**src/rtl/cpu_param.sv**
```systemverilog
// Multi-cycle parameterised core: FETCH -> EXEC -> (MEM) -> FETCH, with a halt state.
// Register file, datapath and data-memory bus are DATA_W wide; PC is always 32 bits.
module cpu_param #(
  parameter int unsigned DATA_W = 8,
  parameter int unsigned REG_AW = 3
) (
  input  logic              CLK,
  input  logic              RESET,
  input  logic [31:0]       INSTRUCTION,
  input  logic              INSTR_BUSYWAIT,
  input  logic              BUSYWAIT,
  output logic [31:0]       PC,
  output logic              READ,
  output logic              WRITE,
  output logic [DATA_W-1:0] ADDRESS,
  output logic [DATA_W-1:0] WRITEDATA,
  input  logic [DATA_W-1:0] READDATA,
  output logic              HALTED
);

  localparam int unsigned NumRegs = 2 ** REG_AW;

  localparam logic [7:0] OpLoadi = 8'h00;
  localparam logic [7:0] OpMov   = 8'h01;
  localparam logic [7:0] OpAdd   = 8'h02;
  localparam logic [7:0] OpSub   = 8'h03;
  localparam logic [7:0] OpAnd   = 8'h04;
  localparam logic [7:0] OpOr    = 8'h05;
  localparam logic [7:0] OpJ     = 8'h06;
  localparam logic [7:0] OpBeq   = 8'h07;
  localparam logic [7:0] OpLwd   = 8'h08;
  localparam logic [7:0] OpLwi   = 8'h09;
  localparam logic [7:0] OpSwd   = 8'h0A;
  localparam logic [7:0] OpSwi   = 8'h0B;
  localparam logic [7:0] OpBne   = 8'h0C;
  localparam logic [7:0] OpHalt  = 8'hFF;

  typedef enum logic [1:0] {StFetch, StExec, StMem, StHalt} state_e;

  state_e              state_q, state_d;
  logic [31:0]         pc_q, pc_d;
  logic [31:0]         ir_q, ir_d;
  logic [DATA_W-1:0]   rf_q [NumRegs];
  logic                rf_we;
  logic [DATA_W-1:0]   rf_wdata;

  logic [7:0]          op;
  logic [REG_AW-1:0]   rd_idx, rs1_idx, rs2_idx;
  logic [DATA_W-1:0]   rd_val, rs1_val, rs2_val, imm_ext, alu_res;
  logic [31:0]         br_off, pc_plus4;
  logic                is_alu, is_load, is_store, br_taken;
  logic                unused_ir;

  assign op       = ir_q[31:24];
  assign rd_idx   = ir_q[16 +: REG_AW];
  assign rs1_idx  = ir_q[8 +: REG_AW];
  assign rs2_idx  = ir_q[0 +: REG_AW];
  assign rd_val   = rf_q[rd_idx];
  assign rs1_val  = rf_q[rs1_idx];
  assign rs2_val  = rf_q[rs2_idx];
  assign imm_ext  = DATA_W'($signed(ir_q[7:0]));
  assign br_off   = {{22{ir_q[23]}}, ir_q[23:16], 2'b00};
  assign pc_plus4 = pc_q + 32'd4;
  assign is_alu   = (op <= OpOr);
  assign is_load  = (op == OpLwd) || (op == OpLwi);
  assign is_store = (op == OpSwd) || (op == OpSwi);
  // Upper bits of the rs1 field are ignored when REG_AW < 8.
  assign unused_ir = ^ir_q[15:8];

  always_comb begin
    alu_res = '0;
    case (op)
      OpLoadi: alu_res = imm_ext;
      OpMov:   alu_res = rs1_val;
      OpAdd:   alu_res = rs1_val + rs2_val;
      OpSub:   alu_res = rs1_val - rs2_val;
      OpAnd:   alu_res = rs1_val & rs2_val;
      OpOr:    alu_res = rs1_val | rs2_val;
      default: alu_res = '0;
    endcase
  end

  always_comb begin
    case (op)
      OpJ:     br_taken = 1'b1;
      OpBeq:   br_taken = (rs1_val == rs2_val);
      OpBne:   br_taken = (rs1_val != rs2_val);
      default: br_taken = 1'b0;
    endcase
  end

  always_ff @(posedge CLK or negedge RESET) begin
    if (!RESET) begin
      state_q <= StFetch;
    end else begin
      state_q <= state_d;
    end
  end

  always_comb begin
    state_d  = state_q;
    pc_d     = pc_q;
    ir_d     = ir_q;
    rf_we    = 1'b0;
    rf_wdata = alu_res;
    unique case (state_q)
      StFetch: begin
        if (!INSTR_BUSYWAIT) begin
          ir_d    = INSTRUCTION;
          state_d = StExec;
        end
      end
      StExec: begin
        if (is_load || is_store) begin
          state_d = StMem;
        end else if (op == OpHalt) begin
          state_d = StHalt;
        end else begin
          // Unknown opcodes fall through here as NOPs: no write, PC+4.
          rf_we   = is_alu;
          pc_d    = br_taken ? pc_plus4 + br_off : pc_plus4;
          state_d = StFetch;
        end
      end
      StMem: begin
        if (!BUSYWAIT) begin
          rf_we    = is_load;
          rf_wdata = READDATA;
          pc_d     = pc_plus4;
          state_d  = StFetch;
        end
      end
      StHalt: begin
        state_d = StHalt;
      end
    endcase
  end

  always_ff @(posedge CLK or negedge RESET) begin
    if (!RESET) begin
      pc_q <= '0;
      ir_q <= '0;
      for (int unsigned i = 0; i < NumRegs; i++) begin
        rf_q[i] <= '0;
      end
    end else begin
      pc_q <= pc_d;
      ir_q <= ir_d;
      if (rf_we) begin
        rf_q[rd_idx] <= rf_wdata;
      end
    end
  end

  // Address and store data come straight from IR and the register file, both frozen in MEM.
  always_comb begin
    PC        = pc_q;
    READ      = (state_q == StMem) && is_load;
    WRITE     = (state_q == StMem) && is_store;
    HALTED    = (state_q == StHalt);
    ADDRESS   = ((op == OpLwd) || (op == OpSwd)) ? rs2_val : imm_ext;
    WRITEDATA = rd_val;
  end

endmodule

```
**config.mk**
```make
export PLATFORM = ihp-sg13g2
export DESIGN_NAME = cpu_param
export DESIGN_NICKNAME = d
export VERILOG_FILES = /design/src/rtl/cpu_param.sv
export SDC_FILE = /design/constraint.sdc
export NUM_CORES = 1
export LEC_CHECK = 0
export BUFFER_PORTS_ARGS = -buffer_cell sg13g2_buf_2
export CAP_MARGIN = 20
export CORE_ASPECT_RATIO = 0.8
export CORE_MARGIN = 24
export CORE_UTILIZATION = 35
export DETAILED_ROUTE_END_ITERATION = 8
export PLACE_DENSITY = 0.51
export RECOVER_POWER = 25
export SLEW_MARGIN = 20
export SYNTH_ARGS = -nofsm -noshare
export SYNTH_HDL_FRONTEND = slang
export SYNTH_SLANG_ARGS = --single-unit
```
**constraint.sdc**
```tcl
create_clock -name CLK -period 6.65 [get_ports CLK]
set_input_delay 0.3325 -clock CLK [delete_from_list [all_inputs] [get_ports CLK]]
set_output_delay 0.3325 -clock CLK [all_outputs]
set_load 0.03 [all_outputs]
```
# Yosys cells after proc, flatten, opt, wreduce, memory -nomap -nowiden
# Index checks and enable logic that the tools add are counted.
# classes
magnitude_cmp	5
n_eq_ne	22
div_mod_pow	0
n_bitwise	6
muxes	31
n_addsub	4
reduce_logical	13
n_mul	0
n_shift	0
# ops
op	count
2-to-1 mux 32 bit	4
2-to-1 mux 8 bit	10
binary-select mux 8 bit (select 3 bit)	3
bitwise mux 64 bit	1
one-hot mux 32 bit (2 select lines)	1
one-hot mux 8 bit (6 select lines)	1
equality test 8 x 4 -> 1 bit (second input constant)	5
adder 32 x 3 -> 32 bit (second input constant)	1
adder 32 bit	1
equality test 8 x 3 -> 1 bit (second input constant)	4
demux 8 bit (select 3 bit)	1
equality test 8 x 2 -> 1 bit (second input constant)	2
>= comparator 4 bit (second input constant)	3
inverter 3 -> 4 bit	3
adder 8 bit	1
AND 8 bit	1
equality test 8 x 1 -> 1 bit (second input constant)	1
equality test 8 bit	1
equality test 8 bit (second input constant)	1
less-or-equal comparator 8 x 3 -> 1 bit (second input constant)	1
zero test 8 bit	1
2-to-1 mux 2 bit	4
inequality test 2 bit (second input constant)	4
inequality test 8 bit	1
16 further kinds	25
# word_totals
mem_bits_rw	0
in_bits	44
romBits	0
wordCells	92
latch_bits	0
out_inout_bits	51
reg_bits	130
memories	0

# Depth between registers and ports, before layout
# logic_depth
word_depth	10
ltp_mapped	16
mapped_depth_nobuf	10

# Worst setup path before layout
# Ideal clock, no wire load.
# synth_timing
kind	reg2reg
startpoint	register ir_q[0]
endpoint	register pc_q[31], in the netlist PC[31]
slack_ns	4.389
setup_ns	0.127
synth_period_minus_slack_ns	2.261
t_arrival_ns	2.134
path_stages_with_launch	16
path_cell_list	dfrbpq_1 > buf_8 > buf_8 > mux4_1 > mux2_1 > buf_2 > xor2_1 > or4_1 > or4_1 > buf_1 > a21o_1 > buf_1 > or4_1 > and4_1 > o21ai_1 > xnor2_1
# synth_between
elab_chain_cells	10
# synth_lines
item	line_no	source
from (decl)	42	logic [31:0] ir_q, ir_d;
from (signal assigned)	148	ir_q <= ir_d;
inverter 3 -> 4 bit (not written as such) *	60	assign rs2_val = rf_q[rs2_idx];
binary-select mux 8 bit (select 3 bit) *	60	
2-to-1 mux 8 bit (not written as such) * (2 in a row)	60	
inequality test 8 bit or equality test 8 bit (tied branches)	87, 86	
one-hot mux 1 bit (3 select lines) *	84	case (op)
2-to-1 mux 32 bit *	121	pc_d = br_taken ? pc_plus4 + br_off : pc_plus4;
2-to-1 mux 32 bit *	116	end else if (op == OpHalt) begin
2-to-1 mux 32 bit *	114	if (is_load || is_store) begin
one-hot mux 32 bit (2 select lines) *	106	unique case (state_q)
to (signal assigned)	147	pc_q <= pc_d;
to (decl)	41	logic [31:0] pc_q, pc_d;
# Mark *: on every way between the ends. The rest lies on a longest branch, timed or not. The select of a mux whose other input is x is not followed.
# A chain may end at the register's enable or synchronous reset.

# Worst setup path after layout
# layout_timing
startpoint	register ir_q[8]
endpoint	register pc_q[16], in the netlist PC[16]
# layout_between
elab_chain_cells	10
# layout_lines
item	line_no	source
inverter 3 -> 4 bit (not written as such) *	59	assign rs1_val = rf_q[rs1_idx];
binary-select mux 8 bit (select 3 bit) *	59	
2-to-1 mux 8 bit (not written as such) * (2 in a row)	59	
inequality test 8 bit or equality test 8 bit (tied branches)	87, 86	
one-hot mux 1 bit (3 select lines) *	84	
2-to-1 mux 32 bit *	121	
2-to-1 mux 32 bit *	116	
2-to-1 mux 32 bit *	114	
one-hot mux 32 bit (2 select lines) *	106	
# Marks and branches as above.

==> results.ini <==
[drt]
drtAntennaViolNets = 0
totalWireLength_um = 47400
firstDrtPassIters = 5
avgViaCountPerCell = 7.00
vias = 9505
route.detailed.drc = 0
wire_per_inst_um = 34.9
metal2_length_um = 22200
metal3_length_um = 24100
drtIter0Drc = 560
metal4_length_um = 1030

[sta]
fin_crit_sh_pct = 52.9
drv_slew = 0
slew_headroom_pct = 66.6
drv_fanout = 1
max_freq_mhz = 284
rsz0062_at_grt = no
setup_viol = 0
timing.final.crit_period_ns = 3.52
worst_pin_slew_ns = 0.839
setup-tns-final_ns = 0
hold_viol = 0
skew_ns = 0.00755

[worst_hold_path]
worstHoldStart = INSTRUCTION[21]
worstHoldPathType = primary input to register

[synth]
yosys.area.top_type = dfrbpq_1
syn_area_mm2 = 0.0185
yosysTopAreaCellShare_pct = 32.6
synth_area_per_cell_um2 = 14.8
yosysMostFrequentCell = nand2_1
synth_flop_cell = dfrbpq_1
synthTopCellsByArea = dfrbpq_1 (33%), mux2_1 (7.8%), mux4_1 (7.8%), nand2_1 (5.9%), o21ai_1 (5.9%)
synthDistinctLibCells = 37
ys_seq_area_share_pct = 32.6
synth-seq-cells = 123
synth_cells = 1249
synth_warnings = 1
synth_common_cells = nand2_1 (151), dfrbpq_1 (123), o21ai_1 (120), buf_1 (105), nor2_1 (84)

[cts]
cts_buffers = 49
postCtsSetupBuffers = 0
cts_tree = done
cts_max_path_buffers = 3
cts_hold_buf = 0
ctsRootBufferMaster = buf_8
ctsResizeCount = 0
path_clk_slew_ns = 0.02
cts_max_level = 5
cts.sinks = 123
clk_latency_ns = 0.38

[floorplanning]
die_area_mm2 = 0.0774
die_h_um = 254
die_w_um = 305
ios = 95
core_mm2 = 0.0514
start_util_pct = 36.0
nWellTaps = 0
rows = 53

[setup_path]
cp.depth = 14
setup.worst_path.start_class = register
cpLargestDelayFamily = buffers and inverters
worstPathRequired_ns = 6.90
crit_chain = buf_1 -> buf_1 -> mux4_1 -> mux2_1 -> xor2_1 -> or4_1 -> o21ai_1 -> and2_1 -> buf_1 -> buf_1 -> o21ai_1 -> a22oi_1 -> a21oi_1 -> xnor2_1
crit_buf_inv = 4
cpMaxStageDelayCell = dfrbpq_1
critPathMaxStageDelay_ns = 0.39
crit_type = register to register
r2r_setup_slack_ns = 3.13
timing.critical_path.from = ir_q[8]
endpoint_kind = register
ff2ff_path_depth = 14
crit-reg2reg-capture = PC[16]
r2r_start = ir_q[8]
crit_end = PC[16]
critical_path_peak_fanout = 8
worst_path_most_repeated_cell = buf_1
cp.arrival_ns = 3.77

[flow_run]
maxCapViolCount = 0

[cells_and_area]
seq_area_mm2 = 0.00603
instances_no_fill = 1357
fin_area_mm2 = 0.0203
final_core_util_pct = 39.5
fill_cells = 3305
layout-drive-gt1-share_pct = 10.2
multiInputGateArea_mm2 = 0.0111
num_antenna_cells = 0
areaGrowthSynthToFinish_pct = 9.93
nets = 1398

[pwr]
power_mw = 2.78
power_density_mw_per_mm2 = 137
vdd_drop_max_v = 0.00551
power.leakage_nw = 2030

[grt]
antenna_found_initial = 0
overflow = 0
grt_max_degree = 17
grt_pass1_vias = 9852
grt_usage_pct = 7.95
grt_pass1_wl_um = 71300

[placed_design]
hpwl_um = 36500
place.gp.congestion = 0.506
io_buffer_count = 87
placed_area_mm2 = 0.0188
dp_cells = 1303

[outcome]
outcome = finished, violations left
violations = max-fanout violations

cells by family after synthesis:
| kind of cell | after synthesis | share of synthesized area (%) |
|---|---|---|
| compound gates | 274 | 15.1 |
| xor+xnor | 59 | 4.63 |
| buf+inv | 171 | 7.62 |
| flops | 123 | 32.6 |
| mux | 118 | 15.7 |
| other cells | 1 | 0.0392 |
| simple gates | 503 | 24.4 |
routing by layer:
metal | vias to the layer above | global-route usage (%) | share of wire, %
Metal1 | 4782 | - | -
Metal2 | 4513 | 17.2 | 47
Metal3 | 205 | 14.7 | 51
Metal4 | 5 | 0.0548 | 2.2
Metal5 | - | 0 | 0.095
worst register-to-register path, stage by stage, from the launching register on:
cell and delay [ns]:
dfrbpq_1 0.39, buf_1 0.37, buf_1 0.32, mux4_1 0.30, mux2_1 0.25, xor2_1 0.16, or4_1 0.24, o21ai_1 0.27
and2_1 0.26, buf_1 0.18, buf_1 0.24, o21ai_1 0.11, a22oi_1 0.10, a21oi_1 0.11, xnor2_1 0.11
power breakdown:
part / internal, mW / total (mW) / switching, mW
Clock: 0.715 / 1.02 / 0.303
Sequential: 1.08 / 1.14 / 0.0625
Combinational: 0.278 / 0.619 / 0.340
cells in the final DEF, fill, tap and decap left out, drive strengths merged:
cell    netlist  final
mux2         80     80
nor2         85     85
nor2b        10     10
nand4        20     20
nor3         48     48
or4          10     10
xnor2        36     36
buf         139    241
tielo         1      2
and3         18     18
dfrbpq      123    123
nor4         27     27
a221oi       28     28
xor2         23     23
nand3b        8      8
mux4         38     38
a21o         23     23
and4          6      6
a21oi        68     68
and2         38     38
nand2       151    151
inv          32     37
or3           9      9
o21ai       120    120
or2          15     15
nand3        41     41
a22oi        35     35
nand2b       17     17
metrics by stage:
| stage | hold slack [ns] | worst slack (ns) |
|---|---|---|
| detailed placement | 0.272 | 3.21 |
| finish | 0.120 | 3.13 |
| CTS | 0.0938 | 3.19 |
| floorplan | 0.280 | 4.39 |
| global placement | 0.270 | 3.21 |
| global route | 0.0986 | 2.93 |
worst min-delay path by stage:
stage | to | slack [ns] | cells after the start
global route | ir_q[21] | 0.1 | 3
finish | ir_q[21] | 0.12 | 3
global placement | PC[31] | 0.27 | 1
floorplan | rf_q[13] | 0.28 | 2
detailed placement | PC[31] | 0.27 | 1
CTS | ir_q[21] | 0.09 | 3
flip-flops by register name, summed over array words and instances, names as in the netlist:
name     flops
ir_q        27
rf_q        64
PC          30
state_q      2
layout make-up:
class / count / area share, %
flip-flops and latches: 123 / 29.6
tie cells: 2 / 0.0714
repair buffers: 192 / 7.55
clock buffers: 49 / 7.39
multi-input cells: 954 / 54.4
inverters: 32 / 0.856
clock inverters: 5 / 0.134
Note: power is estimated with default switching activity, not from simulation.
